File: config.mk
export PLATFORM = ihp-sg13g2
export DESIGN_NAME = fp_divider_seq
export DESIGN_NICKNAME = d
export VERILOG_FILES = /design/src/rtl/fp_divider_seq.sv
export SDC_FILE = /design/constraint.sdc
export NUM_CORES = 1
export LEC_CHECK = 0
export ABC_CLOCK_PERIOD_IN_PS = 2400
export BUFFER_PORTS_ARGS = -buffer_cell sg13g2_buf_2
export CAP_MARGIN = 10
export CORE_ASPECT_RATIO = 1.75
export CORE_MARGIN = 18
export CORE_UTILIZATION = 39
export DETAILED_ROUTE_END_ITERATION = 7
export GPL_ROUTABILITY_DRIVEN = 0
export SKIP_LAST_GASP = 1
export SYNTH_ARGS = -nofsm -noshare
export SYNTH_HDL_FRONTEND = slang
export SYNTH_SLANG_ARGS = --single-unit
export TNS_END_PERCENT = 10
File: constraint.sdc
create_clock -name clk -period 2.4 [get_ports clk]
set_input_delay 0.6 -clock clk [delete_from_list [all_inputs] [get_ports clk]]
set_output_delay 0.6 -clock clk [all_outputs]
set_load 0.01 [all_outputs]
File: src/rtl/fp_divider_seq.sv
// fp_divider_seq: sequential IEEE-754 single-precision divider.
// Radix-2 restoring mantissa division, one quotient bit per clock,
// with a start/busy/done handshake. Subnormal inputs are flushed to zero.
// Optional build macro: FP_DIV_RNE_EN (round-to-nearest-even); when it is
// undefined the quotient is truncated (round toward zero).
module fp_divider_seq #(
  parameter int EXP_W = 8,
  parameter int MAN_W = 23,
  parameter int BIAS  = 127
) (
  input  logic                     clk,
  input  logic                     rst,
  input  logic                     start,
  input  logic [EXP_W+MAN_W:0]     a,
  input  logic [EXP_W+MAN_W:0]     b,
  output logic [EXP_W+MAN_W:0]     out,
  output logic                     busy,
  output logic                     done
);

  localparam int W  = 1 + EXP_W + MAN_W;
  localparam int QW = MAN_W + 4;          // hidden + mantissa + guard + round
  localparam int SW = MAN_W + 3;          // remainder width incl. sign bit
  localparam int EW = EXP_W + 2;          // signed exponent work width
  localparam int CW = $clog2(QW);

  localparam logic signed [EW-1:0] BIAS_E = EW'(BIAS);
  localparam logic signed [EW-1:0] EMAX_E = EW'((1 << EXP_W) - 1);
  localparam logic signed [EW-1:0] ZERO_E = '0;
  localparam logic signed [EW-1:0] ONE_E  = EW'(1);
  localparam logic [CW-1:0]        CNT_INIT = CW'(QW - 1);

  typedef enum logic [1:0] {IDLE, LOAD, DIV, NORM} state_t;

  state_t state_reg, state_next;

  logic [W-1:0]          a_reg, b_reg, out_reg;
  logic                  done_reg;
  logic                  sign_reg;
  logic signed [EW-1:0]  exp_reg;
  logic [SW-1:0]         rem_reg;
  logic [MAN_W:0]        mb_reg;
  logic [QW-1:0]         q_reg;
  logic [CW-1:0]         cnt_reg;

  // Operand field decode of the latched inputs
  logic [EXP_W-1:0] ea, eb;
  logic [MAN_W-1:0] fa, fb;
  logic             a_zero, b_zero, a_inf, b_inf, a_nan, b_nan;
  logic             res_sign;
  logic             special;
  logic [W-1:0]     special_val;

  assign ea = a_reg[W-2:MAN_W];
  assign eb = b_reg[W-2:MAN_W];
  assign fa = a_reg[MAN_W-1:0];
  assign fb = b_reg[MAN_W-1:0];
  assign res_sign = a_reg[W-1] ^ b_reg[W-1];

  // Classify operands and pick the result for the short special-case path
  always_comb begin
    a_zero = (ea == '0);
    b_zero = (eb == '0);
    a_inf  = (ea == '1) && (fa == '0);
    b_inf  = (eb == '1) && (fb == '0);
    a_nan  = (ea == '1) && (fa != '0);
    b_nan  = (eb == '1) && (fb != '0);
    special     = 1'b1;
    special_val = '0;
    if (a_nan || b_nan || (a_zero && b_zero) || (a_inf && b_inf)) begin
      special_val = {1'b0, {EXP_W{1'b1}}, 1'b1, {(MAN_W-1){1'b0}}};
    end else if (b_zero || a_inf) begin
      special_val = {res_sign, {EXP_W{1'b1}}, {MAN_W{1'b0}}};
    end else if (a_zero || b_inf) begin
      special_val = {res_sign, {(W-1){1'b0}}};
    end else begin
      special = 1'b0;
    end
  end

  // One restoring step: trial subtract, keep it if non-negative
  logic [SW-1:0] diff;
  logic          q_bit;
  logic [SW-1:0] rem_sel;

  always_comb begin
    diff    = rem_reg - {2'b00, mb_reg};
    q_bit   = ~diff[SW-1];
    rem_sel = q_bit ? diff : rem_reg;
  end

  // Normalise, round and range-check the finished quotient
  logic                 hid, guard, rnd, sticky, round_up;
  logic [MAN_W-1:0]     man_t, man_f;
  logic [MAN_W:0]       man_r;
  logic signed [EW-1:0] exp_n, exp_r;
  logic [W-1:0]         norm_val;

  always_comb begin
    hid = q_reg[QW-1];
    if (hid) begin
      man_t = q_reg[QW-2:3];
      exp_n = exp_reg;
      guard = q_reg[2];
      rnd   = q_reg[1];
    end else begin
      man_t = q_reg[QW-3:2];
      exp_n = exp_reg - ONE_E;
      guard = q_reg[1];
      rnd   = q_reg[0];
    end
    // A quotient bit below the round position is still inexactness information
    sticky = (|rem_reg) | (hid & q_reg[0]);
`ifdef FP_DIV_RNE_EN
    round_up = guard & (rnd | sticky | man_t[0]);
`else
    // Truncation: rounding information is present but never applied
    round_up = 1'b0 & (guard | rnd | sticky);
`endif
    man_r = {1'b0, man_t} + {{MAN_W{1'b0}}, round_up};
    if (man_r[MAN_W]) begin
      exp_r = exp_n + ONE_E;
      man_f = '0;
    end else begin
      exp_r = exp_n;
      man_f = man_r[MAN_W-1:0];
    end
    if (exp_r >= EMAX_E) begin
      norm_val = {sign_reg, {EXP_W{1'b1}}, {MAN_W{1'b0}}};
    end else if (exp_r <= ZERO_E) begin
      norm_val = {sign_reg, {(W-1){1'b0}}};
    end else begin
      norm_val = {sign_reg, exp_r[EXP_W-1:0], man_f};
    end
  end

  // State register
  always_ff @(posedge clk) begin
    if (rst) state_reg <= IDLE;
    else     state_reg <= state_next;
  end

  // Next-state logic
  always_comb begin
    state_next = state_reg;
    case (state_reg)
      IDLE:    if (start) state_next = LOAD;
      LOAD:    state_next = special ? IDLE : DIV;
      DIV:     if (cnt_reg == '0) state_next = NORM;
      NORM:    state_next = IDLE;
      default: state_next = IDLE;
    endcase
  end

  // Handshake outputs derived from state
  always_comb begin
    busy = (state_reg != IDLE);
  end

  assign out  = out_reg;
  assign done = done_reg;

  // Operand latch, iterative datapath and result register
  always_ff @(posedge clk) begin
    if (rst) begin
      a_reg    <= '0;
      b_reg    <= '0;
      out_reg  <= '0;
      done_reg <= 1'b0;
      sign_reg <= 1'b0;
      exp_reg  <= '0;
      rem_reg  <= '0;
      mb_reg   <= '0;
      q_reg    <= '0;
      cnt_reg  <= '0;
    end else begin
      done_reg <= 1'b0;
      case (state_reg)
        IDLE: begin
          if (start) begin
            a_reg <= a;
            b_reg <= b;
          end
        end
        LOAD: begin
          if (special) begin
            out_reg  <= special_val;
            done_reg <= 1'b1;
          end else begin
            sign_reg <= res_sign;
            exp_reg  <= $signed({2'b00, ea}) - $signed({2'b00, eb}) + BIAS_E;
            rem_reg  <= {2'b00, 1'b1, fa};
            mb_reg   <= {1'b1, fb};
            q_reg    <= '0;
            cnt_reg  <= CNT_INIT;
          end
        end
        DIV: begin
          rem_reg <= rem_sel << 1;
          q_reg   <= {q_reg[QW-2:0], q_bit};
          cnt_reg <= cnt_reg - 1'b1;
        end
        NORM: begin
          out_reg  <= norm_val;
          done_reg <= 1'b1;
        end
        default: ;
      endcase
    end
  end

endmodule

# Word-level counts from Yosys, hierarchy flattened
# Index checks and enable logic that the tools add are counted.
[totals]
out_inout_bits = 34
wordCells = 82
regBits = 192
[op_classes]
add_sub_neg = 5
order_cmp = 2
reduce_logical = 27
n_bitwise = 3
n_mux = 25
eq_ne = 9
[op_table]
columns = ["cell", "n"]
rows = [
  ["32-bit two-way mux", 4],
  ["32-bit case mux with 2 select lines", 1],
  ["31-bit two-way mux", 2],
  ["27-bit case mux with 2 select lines", 1],
  ["26-bit case mux with 2 select lines", 1],
  ["23-bit logical NOT", 2],
  ["23-bit nonzero test", 2],
  ["27-bit two-way mux", 1],
  ["26-bit two-way mux", 1],
  ["26-bit by 24-bit subtractor with 26-bit output", 1],
  ["25-bit two-way mux", 1],
  ["23-bit two-way mux", 1],
  ["8-bit equality test (second input constant)", 2],
  ["8-bit logical NOT", 2],
  ["9-bit by 8-bit adder with 10-bit output (second input constant)", 1],
  ["10-bit by 9-bit >= comparator with 1-bit output (second input constant)", 1],
  ["10-bit by 1-bit less-or-equal comparator with 1-bit output (second input constant)", 1],
  ["10-bit two-way mux", 1],
  ["5-bit case mux with 2 select lines", 1],
  ["2-bit AND reduction", 5],
  ["10-bit by 2-bit subtractor with 10-bit output (second input constant)", 1],
  ["8-bit by 8-bit subtractor with 9-bit output", 1],
  ["2-bit != test (second input constant)", 4],
  ["2-bit case mux with 4 select lines", 1],
  ["other kinds (14)", 32],
]

# Logic depth before layout (Yosys ltp)
# Gate-level depths: netlist of the first run.
[depth]
depth_word = 8
ltp_mapped = 15

# Worst setup path after synthesis of the first run
# Ideal clock, no wire load.
[synth_path]
path_type = "flip-flop to flip-flop"
startpoint = "register rem_reg[9]"
endpoint = "register rem_reg[21]"
setup_ns = 0.126
path_slack_ns = 0.291
synth_period_minus_slack_ns = 2.109
arrival_time_ns = 1.983
path_stages_with_launch = 16
path_buffers = 3
path_cell_list = "dfrbpq_1 -> buf_8 -> xor2_1 -> nor4_2 -> nand4_1 -> nor4_2 -> nor4_1 -> nor4_2 -> mux2_2 -> and2_1 -> buf_8 -> buf_8 -> nand3_1 -> xnor2_1 -> nand2_1 -> a21oi_1"
[synth_via]
elab_chain_cells = 3
[synth_lines]
columns = ["item", "line_no", "source"]
rows = [
  ["start: declaration", "41", "logic [SW-1:0] rem_reg;"],
  ["start signal: assignment", "192", "rem_reg <= {2'b00, 1'b1, fa};"],
  ["start signal: assignment", "199", "rem_reg <= rem_sel << 1;"],
  ["26-bit by 24-bit subtractor with 26-bit output", "87", "diff = rem_reg - {2'b00, mb_reg};"],
  ["25-bit two-way mux", "89", "rem_sel = q_bit ? diff : rem_reg;"],
  ["26-bit case mux with 2 select lines", "178", "case (state_reg)"],
]
# No other way between the ends.
# A chain may end at the register's enable or synchronous reset.

# Final worst setup path of the first run
[layout_path]
startpoint = "register rem_reg[1]"
endpoint = "register rem_reg[11]"
# Same word-level chain as after synthesis.

==> metrics, run 1 <==
DR vias=between 9k and 10k; Peak VDD IR=around 15 mV; global route total overflow=0; PwrDens=between 400 and 500 mW/mm2; Worst setup EP type=register; max frequency=around 430 MHz; ANT cells=0; Worst-path clk slew=around 0.02 ns; nets=1727; worst hold-check path type=register to register; Synth Cell Area=0.0198 mm2; Detail Placement HPWL=30900 um; post-layout util=between 40% and 50%; via density per instance=approximately 5.8; Initial Util=39.5%; Placement Setup Slack=~0.15 ns; Critical Path Max Stage Delay=~0.31 ns; CP required=2.57 ns; Core Area=roughly 0.050 mm2; final hold vios=0; Static Leak=1730 nW; critical-path maximum fanout=4; Max H-tree Level=5; first-pass GRT wire length=61000 um; Min Hold Slack=around 0.3 ns; die height=about 330 um; Avg WL per Cell=23.4 um; YS warnings=1; # Taps=0; Crit Path Category=register to register; Worst slew margin=87.2%; Slew @ Worst Pin=around 0.32 ns; IO Pins=101; status=finished with violations; sequential area share after synthesis=~48%; CTS Sinks=roughly 190; fin crit share=between 90% and 100%; Max Root-Sink Buffers=3; share of layout cells above drive strength 1=10.7%; worst skew pair latency=0.30 ns; cts hold-fix bufs=0; max-slew violation count=0; Layout fillers=approximately 3k; dpl cell area=between 0.02 and 0.025 mm2; CTS tree=built; Die Wd=a little over 200 um; crit path time final=roughly 2.3 ns; DR pass1 iterations=5; Total Wirelength=38800 um; antenna violations before repair=0; number of DRC markers in iteration 0=600; root buf cell=buf_16; Cell variety after synth=39; Yosys reg bits=between 150 and 200; largest net degree at the start of global routing=17; Startpoint Class=register; Worst EP arrival=~2.5 ns; die area=~0.069 mm2; max-fanout violation count=1; CP cell instances=nand2b_1 -> a21oi_1 -> a221oi_1 -> buf_1 -> buf_1 -> a21oi_1 -> nor4_1 -> nor4_1 -> nand4_1 -> and3_1 -> nor3_1 -> xor2_1 -> nand2_1 -> a21oi_1; # port buffers=100; CTS Buf Count=around 50; Syn-to-layout area delta=22.6%; row cnt=78; post-route ant nets=0; max-cap violations=0; Syn Inst Count=around 1.3k; Avg Synthesized Cell Area=~15 um2; Primary FF master, synth=dfrbpq_1; violated checks=max-fanout violations; skew final=approximately 0.0048 ns; crit-path most repeated cell=a21oi_1; CP max stage cell=nor4_1; setup slack after layout=approximately 0.08 ns; Tot GR Track Use=under 10%; setup TNS=0 ns; cell area after layout=around 0.024 mm2; RSZ-0062 raised after global routing=true; vias in the first global route=9552; final setup vio count=0; Residual DRC=0
## cell usage after synthesis (all sizes together) (19+ instances only)
library cell  count  area share (%)
a21oi           153             7.1
a221oi           20             1.5
a22oi            81             4.4
buf             112             5.0
dfrbpq          192              48
inv              45             1.3
mux2             25             2.3
nand2           247             9.1
nand2b           34             1.6
nand3            19            0.87
nor2            114             4.2
nor2b            27             1.2
nor3             37             1.7
nor4             28             1.8
o21ai            39             1.8
xnor2            42             3.1
xor2             20             1.5
## per-stage QoR
| step | std cells | power [mW] |
|---|---|---|
| 2_1_floorplan | 1494 | 5.64 |
| 5_1_grt | 1658 | 10.4 |
| 3_5_place_dp | 1606 | 5.95 |
| 3_3_place_gp | 1606 | 5.93 |
| 4_1_cts | 1655 | 10.1 |
| 6_report | 1658 | 10.0 |
## worst paths after layout
| path | from | endpoint | slack [ns] | cells past startpoint |
|---|---|---|---|---|
| max reg2reg | rem_reg[1] | rem_reg[11] | 0.08 | 14 |
| min | out[23] | out[23] | 0.30 | 2 |
| min reg2reg | out[23] | out[23] | 0.30 | 2 |
| max | rem_reg[1] | rem_reg[11] | 0.08 | 14 |
## layer usage
layer / part of all wire, % / global-route usage [%] / up-vias / wire length, um
Metal5: 0.039 / 0 / - / 15
Metal4: 4.9 / 0.461 / 2 / 1900
Metal3: 38 / 10.5 / 225 / 14900
Metal2: 57 / 20.5 / 4203 / 22000
Metal1: - / - / 5136 / -
## critical path, delay by kind of cell (launching register included)
kind                      cells  cell delay [ns]
AOI/OAI and AO/OA             4             0.65
and+or+nand+nor               7             0.99
DFF                           1             0.23
buffers and inverters         2             0.21
xor gates and xnor gates      1             0.13
## layout make-up
class / count / area [um2] / area share, %
Tie cell: 192 / 1390 / 5.75
Inverter: 45 / 249 / 1.03
Clock buffer: 49 / 2220 / 9.17
Sequential cell: 192 / 9410 / 38.8
Multi-Input combinational cell: 953 / 9120 / 37.6
Timing Repair Buffer: 227 / 1850 / 7.64
## cell usage in the layout (no fill, tap or decap), drive strengths merged, types with 37 or more instances in the layout
master / count
a21oi: 153
a22oi: 81
buf: 276
dfrbpq: 192
inv: 45
nand2: 247
nor2: 114
nor3: 37
o21ai: 39
tiehi: 192
xnor2: 42
## cells by family (layout without fill, tap and decap cells)
logic type	count (synthesis)	after routing	share of synthesized area, %
buffers and inverters	157	321	6.26
flip-flops	192	192	47.6
other	1	192	0.0367
AND/OR/NAND/NOR	558	558	23.5
AO/OA/AOI/OAI	308	308	15.7
multiplexers	25	25	2.30
XOR/XNOR	62	62	4.55
## timing repair
| action | in CTS | in global routing |
|---|---|---|
| endpoints found under the setup margin | 0 | 11 |
| setup buffers | 0 | 3 |
| gates resized for setup | 0 | 2 |
## report_power, final
| part | switching, mW | internal [mW] | total, mW |
|---|---|---|---|
| combinational | 0.756 | 0.500 | 1.26 |
| sequential | 0.111 | 4.56 | 4.68 |
| clock | 1.15 | 2.96 | 4.11 |
| total | 2.02 | 8.02 | 10.0 |
(Power assumes the default switching activity.)
==> run 2: changes to the inputs <==
Settings changed: ABC_CLOCK_PERIOD_IN_PS 2400 to 2600, BUFFER_PORTS_ARGS -buffer_cell sg13g2_buf_2 to -buffer_cell sg13g2_buf_4, CAP_MARGIN 10 to 20.
Clock period 2.4 ns to 2.6 ns, I/O delays scaled along.
==> run 2 against run 1 <==
  * The run still ends with max-fanout violations unresolved
  * Sequential power fell by 7.7%
  * Clock-buffer cell count did not move
  * Total power fell by 7.6%
  * Sequential share of layout area fell by 0.75 points
  * Routed wire length fell by 1.3%
  * Register-to-register slack improved by 0.16 ns
  * Critical path depth fell by 1
  * Clock skew rose by 0.0040 ns
  * Utilization rose by 0.95 points
  * Combinational power fell by 6%
  * Highest routed layer is now Metal4
==> metrics, run 2 (synthesis results as in run 1) <==
Slew @ Worst Pin=0.377 ns (+0.0552 ns); ANT cells=0 (unchanged); DR vias=9467 (-1.0%); # port buffers=100 (unchanged); Placement Setup Slack=0.245 ns (+0.0919 ns); Residual DRC=0 (unchanged); Max Root-Sink Buffers=3 (unchanged); worst hold-check path type=register to register; CTS Buf Count=49 (unchanged); # Taps=0 (unchanged); via density per instance=5.74 (-0.56%); row cnt=78 (unchanged); Worst slew margin=85.0% (-2.2 points); root buf cell=buf_16; max-fanout violation count=1 (unchanged); max-cap violations=0 (unchanged); clock network fraction of total power=40.7% (-0.2 points); largest net degree at the start of global routing=17 (unchanged); final setup vio count=0 (unchanged); Avg WL per Cell=23.2 um (-0.78%); share of layout cells above drive strength 1=10.5% (-0.25 points); CTS Sinks=192 (unchanged); Crit Path Category=register to register; max frequency=424 MHz (-1.7%); Pint=7.42 mW (-7.4%); skew final=0.00874 ns (+0.00398 ns); # resized after CTS=0 (unchanged); Peak VDD IR=6.52 mV (-58%); Worst setup EP type=register; commonest non-fill, non-tap cell in the layout=nand2_1; critical-path maximum fanout=7 (+3); Max H-tree Level=5 (unchanged); RSZ-0062 raised after global routing=false; sw frac=20.0% (-0.12 points); die height=334 um (unchanged); CP required=2.75 ns (+0.18 ns); setup bufs post-CTS=0 (unchanged); Die Wd=206 um (unchanged); PwrDens=375 mW/mm2 (-9.4%); Syn-to-layout area delta=25.0%; setup TNS=0 ns (unchanged); Detail Placement HPWL=30400 um (-1.6%); fin crit share=90.7% (-5.9 points); Static Leak=1710 nW (-1.1%); status=finished with violations; setup slack after layout=0.242 ns (+0.161 ns); antenna violations before repair=0 (unchanged); Initial Util=39.5% (unchanged); cts hold-fix bufs=0 (unchanged); DR pass1 iterations=5 (unchanged); Comb pwr share=12.7% (+0.2 points); share of power burned in registers=46.5% (about the same); CTS tree=built; Layout fillers=2977 (-0.70%); IO Pins=101 (unchanged); worst skew pair latency=0.30 ns (about the same); most frequent cells in the layout=nand2_1, dfrbpq_1, tiehi; Total Wirelength=38300 um (-1.3%); global route total overflow=0 (unchanged); Worst-path clk slew=0.02 ns (about the same); Tot GR Track Use=7.62% (+0.018 points); final hold vios=0 (unchanged); max-slew violation count=0 (unchanged); Switching Power=1.85 mW (-8.1%); Core Area=0.0501 mm2 (unchanged); post-route ant nets=0 (unchanged); Worst EP arrival=2.50 ns (about the same); Startpoint Class=register; number of DRC markers in iteration 0=467 (-22%); nets=1719 (-0.46%); first-pass GRT wire length=61300 um (+0.57%); die area=0.0688 mm2 (unchanged); crit path time final=2.36 ns (+0.0390 ns); vias in the first global route=9561 (+0.094%); violated checks=max-fanout violations
==> run 2: changes by cell type in the layout (fill, tap and decap cells not counted) <==
cell and change:
buf_4 +100, buf_2 -105, buf_1 -3
==> run 2: power groups by stage <==
stage | logic (mW) | registers, mW | clock network [mW]
floorplan | 0.915 | 4.29 | 0
global placement | 1.16 | 4.34 | 0
detailed placement | 1.18 | 4.35 | 0
CTS | 1.18 | 4.32 | 3.84
global route | 1.33 | 4.34 | 3.96
finish | 1.18 | 4.32 | 3.78
==> run 2: path summary, 6_finish.rpt <==
check	slack, ns	end	start	depth (start not counted)
worst min-delay path	0.30	out[22]	out[22]	2
worst max-delay path	0.24	rem_reg[22]	mb_reg[9]	13
worst max register to register	0.24	rem_reg[22]	mb_reg[9]	13
worst min register to register	0.30	out[22]	out[22]	2
==> run 2: area by class of cell <==
| class | instances | area (um2) | share of cell area (%) |
|---|---|---|---|
| flip-flops and latches | 192 | 9410 | 38.1 |
| multi-input cells | 953 | 9120 | 36.9 |
| repair buffers | 219 | 2330 | 9.43 |
| clock buffers | 49 | 2220 | 8.99 |
| tie cells | 192 | 1390 | 5.64 |
| inverters | 45 | 249 | 1.01 |
==> run 2: worst max-delay path, stage by stage, from the launching register on <==
cell and delay, ns:
dfrbpq_1 0.25, xor2_1 0.13, nor4_2 0.25, nand4_1 0.20
nor4_2 0.16, nor4_1 0.11, nor4_2 0.18, buf_1 0.21
a21oi_2 0.11, o21ai_1 0.13, nand2_2 0.09, xnor2_1 0.12
a21o_1 0.13, a221oi_1 0.13
==> run 2: routing by layer <==
metal / global-route usage [%] / vias up / wire, um
Metal1: - / 5115 / -
Metal2: 20.1 / 4114 / 21500
Metal3: 10.9 / 238 / 15000
Metal4: 0.474 / 0 / 1760
Metal5: 0 / - / 0
==> run 2: per-stage QoR <==
step	hold WS, ns	power [mW]	util (%)	std cells	instance area, um2
detailed placement	0.294	5.52	44.9	1598	22500
global placement	0.294	5.50	44.9	1598	22500
finish	0.297	9.28	49.3	1650	24700
global route	0.317	9.63	49.3	1650	24700
floorplan	0.283	5.21	-	1494	21200
CTS	0.296	9.33	49.3	1647	24700
